## src/rtl/mult_div_unit_if.sv

```systemverilog
// Request/result bundle between the issuing pipeline and the multiply/divide unit.
interface mult_div_unit_if;
    logic        start;
    logic [2:0]  op;
    logic [31:0] rs_data;
    logic [31:0] rt_data;
    logic        busy;
    logic        done;
    logic [31:0] hi;
    logic [31:0] lo;

    modport master (
        output start, op, rs_data, rt_data,
        input  busy, done, hi, lo
    );

    modport slave (
        input  start, op, rs_data, rt_data,
        output busy, done, hi, lo
    );
endinterface

```

## src/rtl/mult_div_unit.sv

```systemverilog
// Iterative 32-bit MULT/MULTU/DIV/DIVU with HI/LO and MTHI/MTLO; divider present only with MDU_DIV_EN.
// Latency: 34 cycles start-to-result (done pulses the cycle after the FIX edge); MTHI/MTLO write in 1 cycle.
// Backpressure: none queued; start is sampled only in IDLE and dropped while busy.
module mult_div_unit (
    input  logic            clk,
    input  logic            reset,
    mult_div_unit_if.slave  bus
);
`ifdef MDU_DIV_EN
    typedef enum logic [1:0] {IDLE = 2'd0, MUL = 2'd1, DIV = 2'd2, FIX = 2'd3} state_t;
`else
    typedef enum logic [1:0] {IDLE = 2'd0, MUL = 2'd1, FIX = 2'd3} state_t;
`endif

    state_t      state;
    logic [4:0]  count;
    logic [31:0] mcand;      // multiplicand magnitude, or divisor magnitude
    logic [63:0] acc;        // mul: {partial, multiplier}; div: {remainder, quotient}
    logic        neg_res;    // product sign, or quotient sign
    logic [31:0] hi_q;
    logic [31:0] lo_q;
    logic        busy_q;
    logic        done_q;
`ifdef MDU_DIV_EN
    logic        is_div;
    logic        neg_rem;
    logic        div_zero;
`endif

    logic        signed_op;
    logic        a_neg;
    logic        b_neg;
    logic [31:0] a_abs;
    logic [31:0] b_abs;
    logic [32:0] mul_sum;
    logic [63:0] prod_fix;

    always_comb begin
        signed_op = (bus.op == 3'b000) || (bus.op == 3'b010);
        a_neg     = signed_op & bus.rs_data[31];
        b_neg     = signed_op & bus.rt_data[31];
        a_abs     = a_neg ? -bus.rs_data : bus.rs_data;
        b_abs     = b_neg ? -bus.rt_data : bus.rt_data;
        mul_sum   = {1'b0, acc[63:32]} + (acc[0] ? {1'b0, mcand} : 33'd0);
        prod_fix  = neg_res ? -acc : acc;
    end

`ifdef MDU_DIV_EN
    logic [32:0] div_shift;
    logic        div_ge;
    logic [31:0] div_rem;

    // Restoring step: the remainder stays below the divisor, so 32 bits of the difference suffice.
    always_comb begin
        div_shift = {acc[63:32], acc[31]};
        div_ge    = div_shift >= {1'b0, mcand};
        div_rem   = div_shift[31:0] - mcand;
    end
`endif

    always_ff @(posedge clk) begin
        if (reset) begin
            state   <= IDLE;
            count   <= 5'd0;
            mcand   <= 32'd0;
            acc     <= 64'd0;
            neg_res <= 1'b0;
            hi_q    <= 32'd0;
            lo_q    <= 32'd0;
            busy_q  <= 1'b0;
            done_q  <= 1'b0;
`ifdef MDU_DIV_EN
            is_div   <= 1'b0;
            neg_rem  <= 1'b0;
            div_zero <= 1'b0;
`endif
        end else begin
            done_q <= 1'b0;
            case (state)
                IDLE: begin
                    if (bus.start) begin
                        case (bus.op)
                            3'b000, 3'b001: begin
                                state   <= MUL;
                                busy_q  <= 1'b1;
                                count   <= 5'd0;
                                mcand   <= a_abs;
                                acc     <= {32'd0, b_abs};
                                neg_res <= a_neg ^ b_neg;
`ifdef MDU_DIV_EN
                                is_div  <= 1'b0;
`endif
                            end
`ifdef MDU_DIV_EN
                            3'b010, 3'b011: begin
                                state    <= DIV;
                                busy_q   <= 1'b1;
                                count    <= 5'd0;
                                mcand    <= b_abs;
                                acc      <= {32'd0, a_abs};
                                neg_res  <= a_neg ^ b_neg;
                                neg_rem  <= a_neg;
                                div_zero <= (bus.rt_data == 32'd0);
                                is_div   <= 1'b1;
                            end
`endif
                            3'b100:  hi_q <= bus.rs_data;
                            3'b101:  lo_q <= bus.rs_data;
                            default: ;
                        endcase
                    end
                end
                MUL: begin
                    acc   <= {mul_sum, acc[31:1]};
                    count <= count + 5'd1;
                    if (count == 5'd31) state <= FIX;
                end
`ifdef MDU_DIV_EN
                DIV: begin
                    acc   <= {(div_ge ? div_rem : div_shift[31:0]), acc[30:0], div_ge};
                    count <= count + 5'd1;
                    if (count == 5'd31) state <= FIX;
                end
`endif
                FIX: begin
                    state  <= IDLE;
                    busy_q <= 1'b0;
                    done_q <= 1'b1;
`ifdef MDU_DIV_EN
                    if (is_div) begin
                        // Divide-by-zero forces an all-ones quotient regardless of operand signs.
                        lo_q <= div_zero ? 32'hFFFF_FFFF : (neg_res ? -acc[31:0] : acc[31:0]);
                        hi_q <= neg_rem ? -acc[63:32] : acc[63:32];
                    end else begin
                        {hi_q, lo_q} <= prod_fix;
                    end
`else
                    {hi_q, lo_q} <= prod_fix;
`endif
                end
                default: state <= IDLE;
            endcase
        end
    end

    assign bus.busy = busy_q;
    assign bus.done = done_q;
    assign bus.hi   = hi_q;
    assign bus.lo   = lo_q;
endmodule

```

## src/flat_wrapper.sv

```systemverilog
// flat-port wrapper written by rule: the top's interface ports become plain ports
module mult_div_unit_flat 
  (clk, reset, bus_start, bus_op, bus_rs_data, bus_rt_data, bus_busy, bus_done, bus_hi, bus_lo);
  mult_div_unit_if bus_i ();
  input  logic clk;
  input  logic reset;
  input wire logic [$bits(bus_i.start)-1:0] bus_start;
  input wire logic [$bits(bus_i.op)-1:0] bus_op;
  input wire logic [$bits(bus_i.rs_data)-1:0] bus_rs_data;
  input wire logic [$bits(bus_i.rt_data)-1:0] bus_rt_data;
  output wire logic [$bits(bus_i.busy)-1:0] bus_busy;
  output wire logic [$bits(bus_i.done)-1:0] bus_done;
  output wire logic [$bits(bus_i.hi)-1:0] bus_hi;
  output wire logic [$bits(bus_i.lo)-1:0] bus_lo;
  assign bus_i.start = bus_start;
  assign bus_i.op = bus_op;
  assign bus_i.rs_data = bus_rs_data;
  assign bus_i.rt_data = bus_rt_data;
  assign bus_busy = bus_i.busy;
  assign bus_done = bus_i.done;
  assign bus_hi = bus_i.hi;
  assign bus_lo = bus_i.lo;
  mult_div_unit u_core (.clk(clk), .reset(reset), .bus(bus_i));
endmodule
```

## config.mk

```make
export PLATFORM = asap7
export DESIGN_NAME = mult_div_unit_flat
export DESIGN_NICKNAME = d
export VERILOG_FILES = /design/src/rtl/mult_div_unit_if.sv /design/src/rtl/mult_div_unit.sv /design/src/flat_wrapper.sv
export SDC_FILE = /design/constraint.sdc
export NUM_CORES = 1
export LEC_CHECK = 0
export ABC_AREA = 1
export BUFFER_PORTS_ARGS = -buffer_cell BUFx2_ASAP7_75t_R
export CORE_ASPECT_RATIO = 0.6
export CORE_MARGIN = 1
export CORE_UTILIZATION = 35
export CORNER = BC
export CTS_CLUSTER_SIZE = 10
export DETAILED_ROUTE_END_ITERATION = 6
export RECOVER_POWER = 25
export SLEW_MARGIN = 0
export SYNTH_ARGS = -nofsm -noshare
export SYNTH_HDL_FRONTEND = slang
export SYNTH_SLANG_ARGS = --single-unit
```

## constraint.sdc

```tcl
# times in ps, capacitances in fF
create_clock -name clk -period 360 [get_ports clk]
set_input_delay 54 -clock clk [delete_from_list [all_inputs] [get_ports clk]]
set_output_delay 54 -clock clk [all_outputs]
set_load 5 [all_outputs]
```

==> impl_metrics.toml, run 1 <==
[drt]
vias_per_cell = 8.074
drt-pass1-iter-count = 4
ant_nets = 0
wl_m3_um = 2539
dr_wl_m4_um = 1056
drt-m2-wl_um = 3212
finalWirelength_um = 6916
wire_per_inst_um = 3.059
vias = 18260
drc = 0
drt_first_iter_violations = 395

[sta]
setup_tns_ps = 0
tightest_slew_ps = 181.3
fin_crit_ps = 320.8
rsz0062_at_grt = "false"
setup_viol = 0
max_freq_mhz = 3117
finalMaxSlewViolations = 0
finalHoldViolations = 0
maxSlewHeadroom = 0.4333
finalClockSkew_ps = 10.58
min_period_over_period = 0.8911

[power]
pwr_density_cell_mw_per_mm2 = 8792
power_frac_clock = 0.402
p_sw_frac = 0.3334
power_frac_comb = 0.237
peakVddDrop_mv = 5.089
p_int_mw = 1.453
power_frac_seq = 0.361
power_leakage_nw = 166.3
switchingPower_mw = 0.7267

[floorplan]
ios = 136
coreArea_um2 = 640.4
start_util = 0.3564
die-area_um2 = 761.6
die-height_um = 21.78
die_w_um = 34.97
row_count = 72

[setup_path]
r2r_cells = 12
setup.worst_path.class = "flop to flop"
required_ps = 406
path_max_fanout = 15
cp-end-kind = "flop"
worstSetupStartpoint = "u_core.acc[0]"
r2r_slack_ps = 39
endpoint = "u_core.acc[56]"
cp.arrival_ps = 367
regToRegStartpoint = "u_core.acc[0]"
reg2reg_to = "u_core.acc[56]"
startpoint_type = "flop"

[clocking]
cts_setup_buffers = 0
clk_pin_slew_worst_paths_ps = 16
cts_tree = "done"
cts_buffer_depth = 2
clock_latency_ps = 67
numCtsBuffers = 17
cts_num_sinks = 170
htree_levels = 4
cts_root_buffer = "BUFx8"

[logic_synthesis]
yosys-top-cells-area = "DFFHQNx1 22%, XOR2x2 10%, NAND2x1 8.4%"
ys_seq_area_frac = 0.2172
async_flop_share = 0
ys_top_cells_by_count = "245 x INVx1, 219 x NAND2x1, 184 x NOR2x1"
ys_warn_count = 1
synth_cell_types = 43
syn_avg_cell_area_um2 = 0.1159
synth.ff_latch_count = 170
syn_nets = 2040
syn_inst = 1969
ys.flop_type = "DFFHQNx1"
synth.most_common_cell = "INVx1"
syn_area_um2 = 228.3
netlist.area_leader.share = 0.2172
yosysTopAreaCell = "DFFHQNx1"

[final_layout]
design_area_um2 = 247.9
drive_gt1_frac = 0.2688
n_antenna_cell = 0
syn_to_final_growth_pct = 8.623
multi_input_area_um2 = 160.2
regArea_um2 = 49.59
fill_cells = 3089
final_nets = 2138

[grt]
track_usage = 0.1070
grt_max_degree = 101
grt_pass1_vias = 15190
grt_overflow_total = 0
grt_pass1_wl_um = 9793

[placed_design]
place_area_um2 = 238.9
place.gp.congestion = 0.6103
io_buffers = 135
post-dp-hpwl_um = 5575

[outcome]
status = "finished, final reports clean"

[min_path]
hp-class = "primary input to flop"

[job]
maxCapViolCount = 0
==> worst max-delay path: stages (launching register included) <==
cell and delay (ps):
DFFHQNx2 63, BUFx6f 28, NOR2x1 31, XOR2x2 38, NAND2x1 22, NOR2x1 21
NAND2x1 19, NOR2x1 16, INVx1 10, NOR2x1 11, NOR3x1 11, OAI21x1 9
AOI21x1 11
==> power groups by stage <==
stage | combinational, mW | clock (mW) | sequential, mW
2_1_floorplan | 0.428 | 0 | 0.795
3_3_place_gp | 0.508 | 0 | 0.808
3_5_place_dp | 0.509 | 0 | 0.808
4_1_cts | 0.511 | 0.883 | 0.786
5_1_grt | 0.533 | 0.905 | 0.787
6_report | 0.517 | 0.877 | 0.786
==> cells in the final DEF, fill, tap and decap left out, types with 32 or more instances in the layout <==
master / instances
INVx1: 244
AOI21x1: 164
NOR2x1: 184
AND4x1: 32
AO21x1: 175
BUFx2: 137
NAND2x1: 219
OA21x2: 44
XOR2x2: 144
DFFHQNx1: 169
OAI21x1: 138
AND3x1: 52
AO22x1: 63
AND2x2: 78
==> cell type report <==
class,count,share of cell area
flip-flops and latches,170,0.2000
multi-input cells,1459,0.6460
inverters,257,0.04622
clock inverters,13,0.01241
clock buffers,19,0.02235
repair buffers,162,0.05169
well taps,181,0.02129
==> cell families (layout without fill, tap and decap cells) <==
logic type,Yosys count,after routing,synth area share
AND/OR/NAND/NOR,687,687,0.2940
buffers and inverters,340,451,0.08106
adder cells (fa/ha/maj),1,1,0.0008943
flip-flops,170,170,0.2172
XOR/XNOR,153,153,0.1077
AO/OA/AOI/OAI,618,618,0.2992
==> flip-flops by register name, summed over array words and instances (netlist names) <==
| signal | cells |
|---|---|
| u_core.bus.done | 1 |
| u_core.bus.hi | 32 |
| u_core.state | 2 |
| u_core.mcand | 32 |
| u_core.neg_res | 1 |
| u_core.bus.lo | 32 |
| u_core.bus.busy | 1 |
| u_core.count | 5 |
| u_core.acc | 64 |
==> worst min-delay path by stage <==
stage | from | endpoint | slack [ps] | cells after the start
2_1_floorplan | u_core.mcand[15] | u_core.mcand[15] | 46 | 2
3_3_place_gp | u_core.bus.hi[22] | u_core.bus.hi[22] | 45 | 3
3_5_place_dp | u_core.bus.hi[22] | u_core.bus.hi[22] | 46 | 3
4_1_cts | bus_rs_data[27] | u_core.mcand[27] | 0.1 | 3
5_1_grt | bus_rs_data[27] | u_core.mcand[27] | 0.8 | 3
6_report | bus_rs_data[27] | u_core.mcand[27] | 4 | 3
==> metal layers <==
layer  vias to the layer above  part of all wire  track usage
M1                        6671                 -            -
M2                       10000              0.46       0.3059
M3                        1463              0.37       0.1582
M4                         117              0.15      0.05036
M5                           2             0.015      0.01572
M6                           0           0.00014            0
M7                           -                 0            0
==> per-stage QoR <==
| step | hold slack [ps] | std cells | utilization | total power, mW | worst slack (ps) |
|---|---|---|---|---|---|
| 5_1_grt | 0.8229 | 2261 | 0.3872 | 2.225 | 40.63 |
| 3_3_place_gp | 45.44 | 2226 | 0.3730 | 1.316 | 62.26 |
| 2_1_floorplan | 45.79 | 1969 | - | 1.223 | 86.78 |
| 6_report | 4.151 | 2261 | 0.3872 | 2.180 | 39.20 |
| 3_5_place_dp | 46.10 | 2226 | 0.3730 | 1.317 | 58.59 |
| 4_1_cts | 0.1191 | 2260 | 0.3867 | 2.180 | 57.11 |
==> repair_timing <==
action,4_1_cts,5_1_grt
hold buffers,2,0
endpoints found under the hold margin,2,0
resized for setup,0,0
endpoints found under the setup margin,0,0
Note: power is estimated with default switching activity, not from simulation.
==> run 2: changes to the inputs <==
- CORE_UTILIZATION: 35 -> 60
- PLACE_DENSITY: unset -> 0.81
==> run 2 against run 1 <==
  * Power increased by 1.1%
  * Sequential share of layout area increased by 0.071 points
  * Critical path type unchanged
  * Via count about the same
  * Count of clock-buffer cells in the layout decreased by 1
==> impl_metrics.toml, run 2 (synthesized netlist as in run 1, its figures left out) <==
[outcome]
status = "finished, final reports clean"

[grt]
grt_overflow_total = 0
grt_pass1_vias = 15600
grt_pass1_wl_um = 9031
grt_max_degree = 101
track_usage = 0.1566

[clocking]
numCtsBuffers = 17
clk_pin_slew_worst_paths_ps = 14
cts_num_sinks = 170
cts_tree = "done"
cts_buffer_depth = 2
hold_buffers = 0
htree_levels = 4
clock_latency_ps = 65
cts_resized = 0
cts_setup_buffers = 0
cts_root_buffer = "BUFx8"

[floorplan]
coreArea_um2 = 372.9
die_w_um = 27.18
ios = 136
die-area_um2 = 465.0
start_util = 0.6121
die-height_um = 17.11
row_count = 55

[final_layout]
final_nets = 2135
mostFrequentLayoutCell = "INVx1"
largest_reg_flops = 64
fill_cells = 1924
syn_to_final_growth_pct = 8.240
drive_gt1_frac = 0.2677
mostFrequentLayoutCells = "244 x INVx1, 219 x NAND2x1, 184 x NOR2x1"
n_antenna_cell = 0
multi_input_area_um2 = 160.2
regMostFlops = "u_core.acc"
regArea_um2 = 49.59

[drt]
ant_nets = 0
finalWirelength_um = 6185
drt_first_iter_violations = 360
wire_per_inst_um = 2.792
drc = 0
vias_per_cell = 8.241
vias = 18250
drt-pass1-iter-count = 6

[placed_design]
place.gp.congestion = 0.6439
post-dp-hpwl_um = 4945
io_buffers = 135

[sta]
tightest_slew_ps = 217.8
hold_ws_ps = 5.920
rsz0062_at_grt = "false"
maxSlewHeadroom = 0.3195
finalHoldViolations = 0
max_freq_mhz = 3257
finalClockSkew_ps = 8.866
setup_viol = 0
finalMaxSlewViolations = 0
setup_tns_ps = 0
fin_crit_ps = 307.0
min_period_over_period = 0.8528

[job]
maxCapViolCount = 0

[power]
pwr_density_cell_mw_per_mm2 = 8923
peakVddDrop_mv = 5.502
power_leakage_nw = 166.0

[setup_path]
cp.arrival_ps = 357
setup.worst_path.class = "flop to flop"
required_ps = 410
startpoint_type = "flop"
path_max_fanout = 17
cp-end-kind = "flop"

[min_path]
hp-class = "primary input to flop"
==> run 2: changes by cell type in the layout (fill, tap and decap cells not counted) <==
cell | previous run | this run
BUFx2 | 137 | 135
BUFx3 | 17 | 20
BUFx24 | 0 | 1
CKINVDCx5p33 | 1 | 2
BUFx6f | 7 | 3
CKINVDCx9p33 | 0 | 2
INVx3 | 2 | 3
CKINVDCx6p67 | 3 | 2
BUFx4f | 2 | 0
INVx6 | 1 | 3
INVx8 | 2 | 1
INVx5 | 3 | 0
==> run 2: cell type report <==
type / instances / area share
flip-flops and latches: 170 / 0.2007
inverters: 257 / 0.04639
repair buffers: 159 / 0.04999
clock inverters: 14 / 0.01505
clock buffers: 18 / 0.02325
well taps: 138 / 0.01629
multi-input cells: 1459 / 0.6483
==> run 2: final timing paths <==
| kind | from | endpoint | slack, ps | depth (start not counted) |
|---|---|---|---|---|
| setup / recovery | u_core.acc[0] | u_core.acc[58] | 53 | 11 |
| hold / removal | bus_rs_data[28] | u_core.mcand[28] | 6 | 3 |
| setup reg to reg | u_core.acc[0] | u_core.acc[58] | 53 | 11 |
| hold reg to reg | u_core.bus.hi[20] | u_core.bus.hi[20] | 47 | 3 |
==> run 2: routing by layer <==
layer / track usage / wire length [um] / vias to the layer above
M1: - / - / 6665
M2: 0.4284 / 2402 / 9717
M3: 0.2471 / 2436 / 1734
M4: 0.07676 / 1226 / 136
M5: 0.02451 / 119 / 2
M6: 0 / 0 / 0
M7: 0 / 0 / -
==> run 2: where the power goes <==
group / total [mW] / switching (mW) / internal [mW]
sequential: 0.786 / 0.0371 / 0.749
combinational: 0.510 / 0.285 / 0.224
clock: 0.909 / 0.403 / 0.506
==> run 2: worst max-delay path: stages (launching register included) <==
cell and delay, ps:
DFFHQNx2 68, BUFx3 42, NOR2x1 23, XOR2x2 37, NAND2x1 15, NOR2x1 19, NAND2x1 15, NOR2x1 10
OA21x2 17, NOR2x1 12, AND2x2 20, OAI21x1 8
==> run 2: through the flow <==
stage                     utilization  setup slack, ps  power (mW)  cell area, um^2  instances
final                          0.6626            52.98       2.205            247.1       2215
after global routing           0.6626            46.04       2.239            247.1       2215
after CTS                      0.6617            60.24       2.192            246.7       2214
after detailed placement       0.6363            59.82       1.306            237.3       2182
after global placement         0.6363            64.91       1.302            237.3       2182
after floorplan                     -            86.78       1.223            228.3       1969
==> run 3: changes to the inputs <==
- ABC_AREA: 1 -> unset
- BUFFER_PORTS_ARGS: -buffer_cell BUFx2_ASAP7_75t_R -> -buffer_cell BUFx4_ASAP7_75t_R
- CAP_MARGIN: unset -> 20
- PLACE_DENSITY: 0.81 -> 0.82
==> run 3 against run 2 <==
  * Synthesized area shrank 13%
  * Sequential share of layout area grew 2.7 points
  * Wire length shrank 11%
  * Register-to-register slack lost 45 ps
  * Critical path depth is the same
  * Final cell count shrank 18%
  * Critical path type unchanged
  * Largest cell class unchanged
==> impl_metrics.toml, run 3 <==
[drt]
finalWirelength_um = 5491
drt_first_iter_violations = 496
ant_nets = 0
drc = 0
drt-pass1-iter-count = 4
wire_per_inst_um = 3.024
vias = 16710
vias_per_cell = 9.200

[clocking]
clk_pin_slew_worst_paths_ps = 12
hold_buffers = 0
htree_levels = 4
cts_buffer_depth = 2
clock_latency_ps = 61
cts_setup_buffers = 0
cts_num_sinks = 170
numCtsBuffers = 17
cts_root_buffer = "BUFx8"
cts_tree = "done"

[final_layout]
regArea_um2 = 49.60
largest_reg_flops = 64
syn_to_final_growth_pct = 9.118
drive_gt1_frac = 0.4340
mostFrequentLayoutCells = "168 x DFFHQNx1, 141 x AO21x1, 135 x BUFx4"
final_cells = 1816
n_antenna_cell = 0
regMostFlops = "u_core.acc"
mostFrequentLayoutCell = "DFFHQNx1"
fill_cells = 1632
final_nets = 1770
multi_input_area_um2 = 134.4

[sta]
fin_ws_ps = 7.572
min_period_over_period = 0.9790
hold_ws_ps = 19.35
finalClockSkew_ps = 5.570
setup_viol = 0
tightest_slew_ps = 175.6
finalHoldViolations = 0
finalMaxSlewViolations = 0
max_freq_mhz = 2837
rsz0062_at_grt = "false"
fin_crit_ps = 352.4
setup_tns_ps = 0
maxSlewHeadroom = 0.4511

[setup_path]
cp.arrival_ps = 399
cp-end-kind = "flop"
endpoint = "u_core.acc[60]"
setup.worst_path.class = "flop to flop"
startpoint_type = "flop"
r2r_cells = 11
regToRegStartpoint = "u_core.acc[0]"
cpMaxStageDelayCell = "DFFHQNx2"
cp_cell_sequence = "BUFx6f -> BUFx6f -> OAI21x1 -> AND4x1 -> AOI21x1 -> OR3x1 -> OA211x2 -> OAI21x1 -> AO21x1 -> XNOR2x2 -> OAI22x1"
reg2reg_to = "u_core.acc[60]"
r2r_slack_ps = 8
required_ps = 406
path_max_fanout = 51
worstSetupStartpoint = "u_core.acc[0]"
max_stage_delay_ps = 55

[logic_synthesis]
ys_top_cells_by_count = "170 x DFFHQNx1, 142 x AO21x1, 137 x BUFx2"
yosysTopAreaCell = "DFFHQNx1"
ys_warn_count = 1
ys.flop_type = "DFFHQNx1"
netlist.area_leader.share = 0.2482
synth_cell_types = 43
syn_nets = 1717
synth.most_common_cell = "DFFHQNx1"
syn_avg_cell_area_um2 = 0.1213
ys_seq_area_frac = 0.2482
syn_inst = 1646
async_flop_share = 0
syn_area_um2 = 199.7
synth.ff_latch_count = 170
yosys-top-cells-area = "DFFHQNx1 25%, XNOR2x2 7.5%, OA211x2 6.8%"

[power]
p_int_mw = 1.496
switchingPower_mw = 0.6136
power_leakage_nw = 159.9
p_sw_frac = 0.2909
power_frac_clock = 0.421
pwr_density_cell_mw_per_mm2 = 9679
power_frac_seq = 0.380
power_frac_comb = 0.198
peakVddDrop_mv = 4.813

[outcome]
status = "finished, final reports clean"

[grt]
grt_pass1_wl_um = 8045
grt_max_degree = 56
track_usage = 0.1570
grt_overflow_total = 0
grt_pass1_vias = 13980

[placed_design]
pre_cts_slack_ps = 8.918
dp.cells = 1784
post-dp-hpwl_um = 4158
place.gp.congestion = 0.6444
io_buffers = 135

[floorplan]
die_w_um = 25.55
die-area_um2 = 412.2
coreArea_um2 = 329.8
row_count = 52
die-height_um = 16.13
start_util = 0.6056
ios = 136

[min_path]
hp-class = "primary input to flop"

[job]
maxCapViolCount = 0
-- run 3: changes by cell type in the layout (fill, tap and decap cells not counted), moves of 56 or more --
cell	delta
OAI21x1	-99
BUFx4	+135
XOR2x2	-71
AO22x1	-58
OA211x2	+110
BUFx2	-135
NOR2x1	-110
AOI21x1	-150
INVx1	-127
XNOR2x2	+87
NAND2x1	-102
OR3x1	+56
-- run 3: how the worst min path moves through the flow --
| stage | from | endpoint | slack [ps] | cells after the start |
|---|---|---|---|---|
| floorplan | u_core.count[4] | u_core.state[1] | 43 | 2 |
| finish | reset | u_core.count[1] | 19 | 2 |
| global route | reset | u_core.acc[25] | 18 | 2 |
| CTS | reset | u_core.count[3] | 12 | 2 |
| global placement | u_core.count[4] | u_core.state[1] | 45 | 2 |
| detailed placement | u_core.count[4] | u_core.state[1] | 45 | 2 |
-- run 3: worst max-delay path: cells and delay by family, from the launching register on --
kind,cells,cell delay (ps)
and+or+nand+nor,2,56
DFF,1,55
buffers and inverters,2,65
AOI/OAI and AO/OA,6,93
xor gates and xnor gates,1,26
-- run 3: area by class of cell --
class                      count  share of cell area
clock inverter                12            0.007560
tap                          104             0.01392
timing repair buffer         177             0.08142
clock buffer                  20             0.02890
sequential                   170              0.2276
multi-input combinational   1214              0.6166
inverter                     119             0.02402
-- run 3: repair_timing --
item / CTS / global route
resized for setup: 0 / 2
setup endpoints to repair: 0 / 5
endpoints found under the hold margin: 0 / 0
-- run 3: routing by layer --
metal  wire (um)  track usage  part of all wire  vias up
M1             -            -                 -     5864
M2          1974       0.4006              0.36     8903
M3          2253       0.2587              0.41     1776
M4          1176      0.09465              0.21      159
M5            84      0.02207             0.015        6
M6             2            0           0.00036        0
M7             0            0                 0        -
-- run 3: cell families after synthesis --
group,synth area share
buffers and inverters,0.07935
flip-flops,0.2482
adder cells (fa/ha/maj),0.01351
XOR/XNOR,0.1394
AND/OR/NAND/NOR,0.2339
AO/OA/AOI/OAI,0.2856
-- run 3: power by group through the flow --
stage	clock, mW	combinational, mW	sequential, mW
2_1_floorplan	0	0.346	0.798
6_report	0.889	0.419	0.802
3_5_place_dp	0	0.410	0.821
3_3_place_gp	0	0.407	0.821
4_1_cts	0.886	0.412	0.800
5_1_grt	0.908	0.429	0.802
-- run 3: per-stage QoR --
stage	util	total power [mW]	instance area, um^2
after CTS	0.6606	2.099	217.9
final	0.6608	2.109	217.9
after global routing	0.6608	2.139	217.9
after global placement	0.6365	1.228	209.9
after detailed placement	0.6365	1.231	209.9
after floorplan	-	1.144	200.6
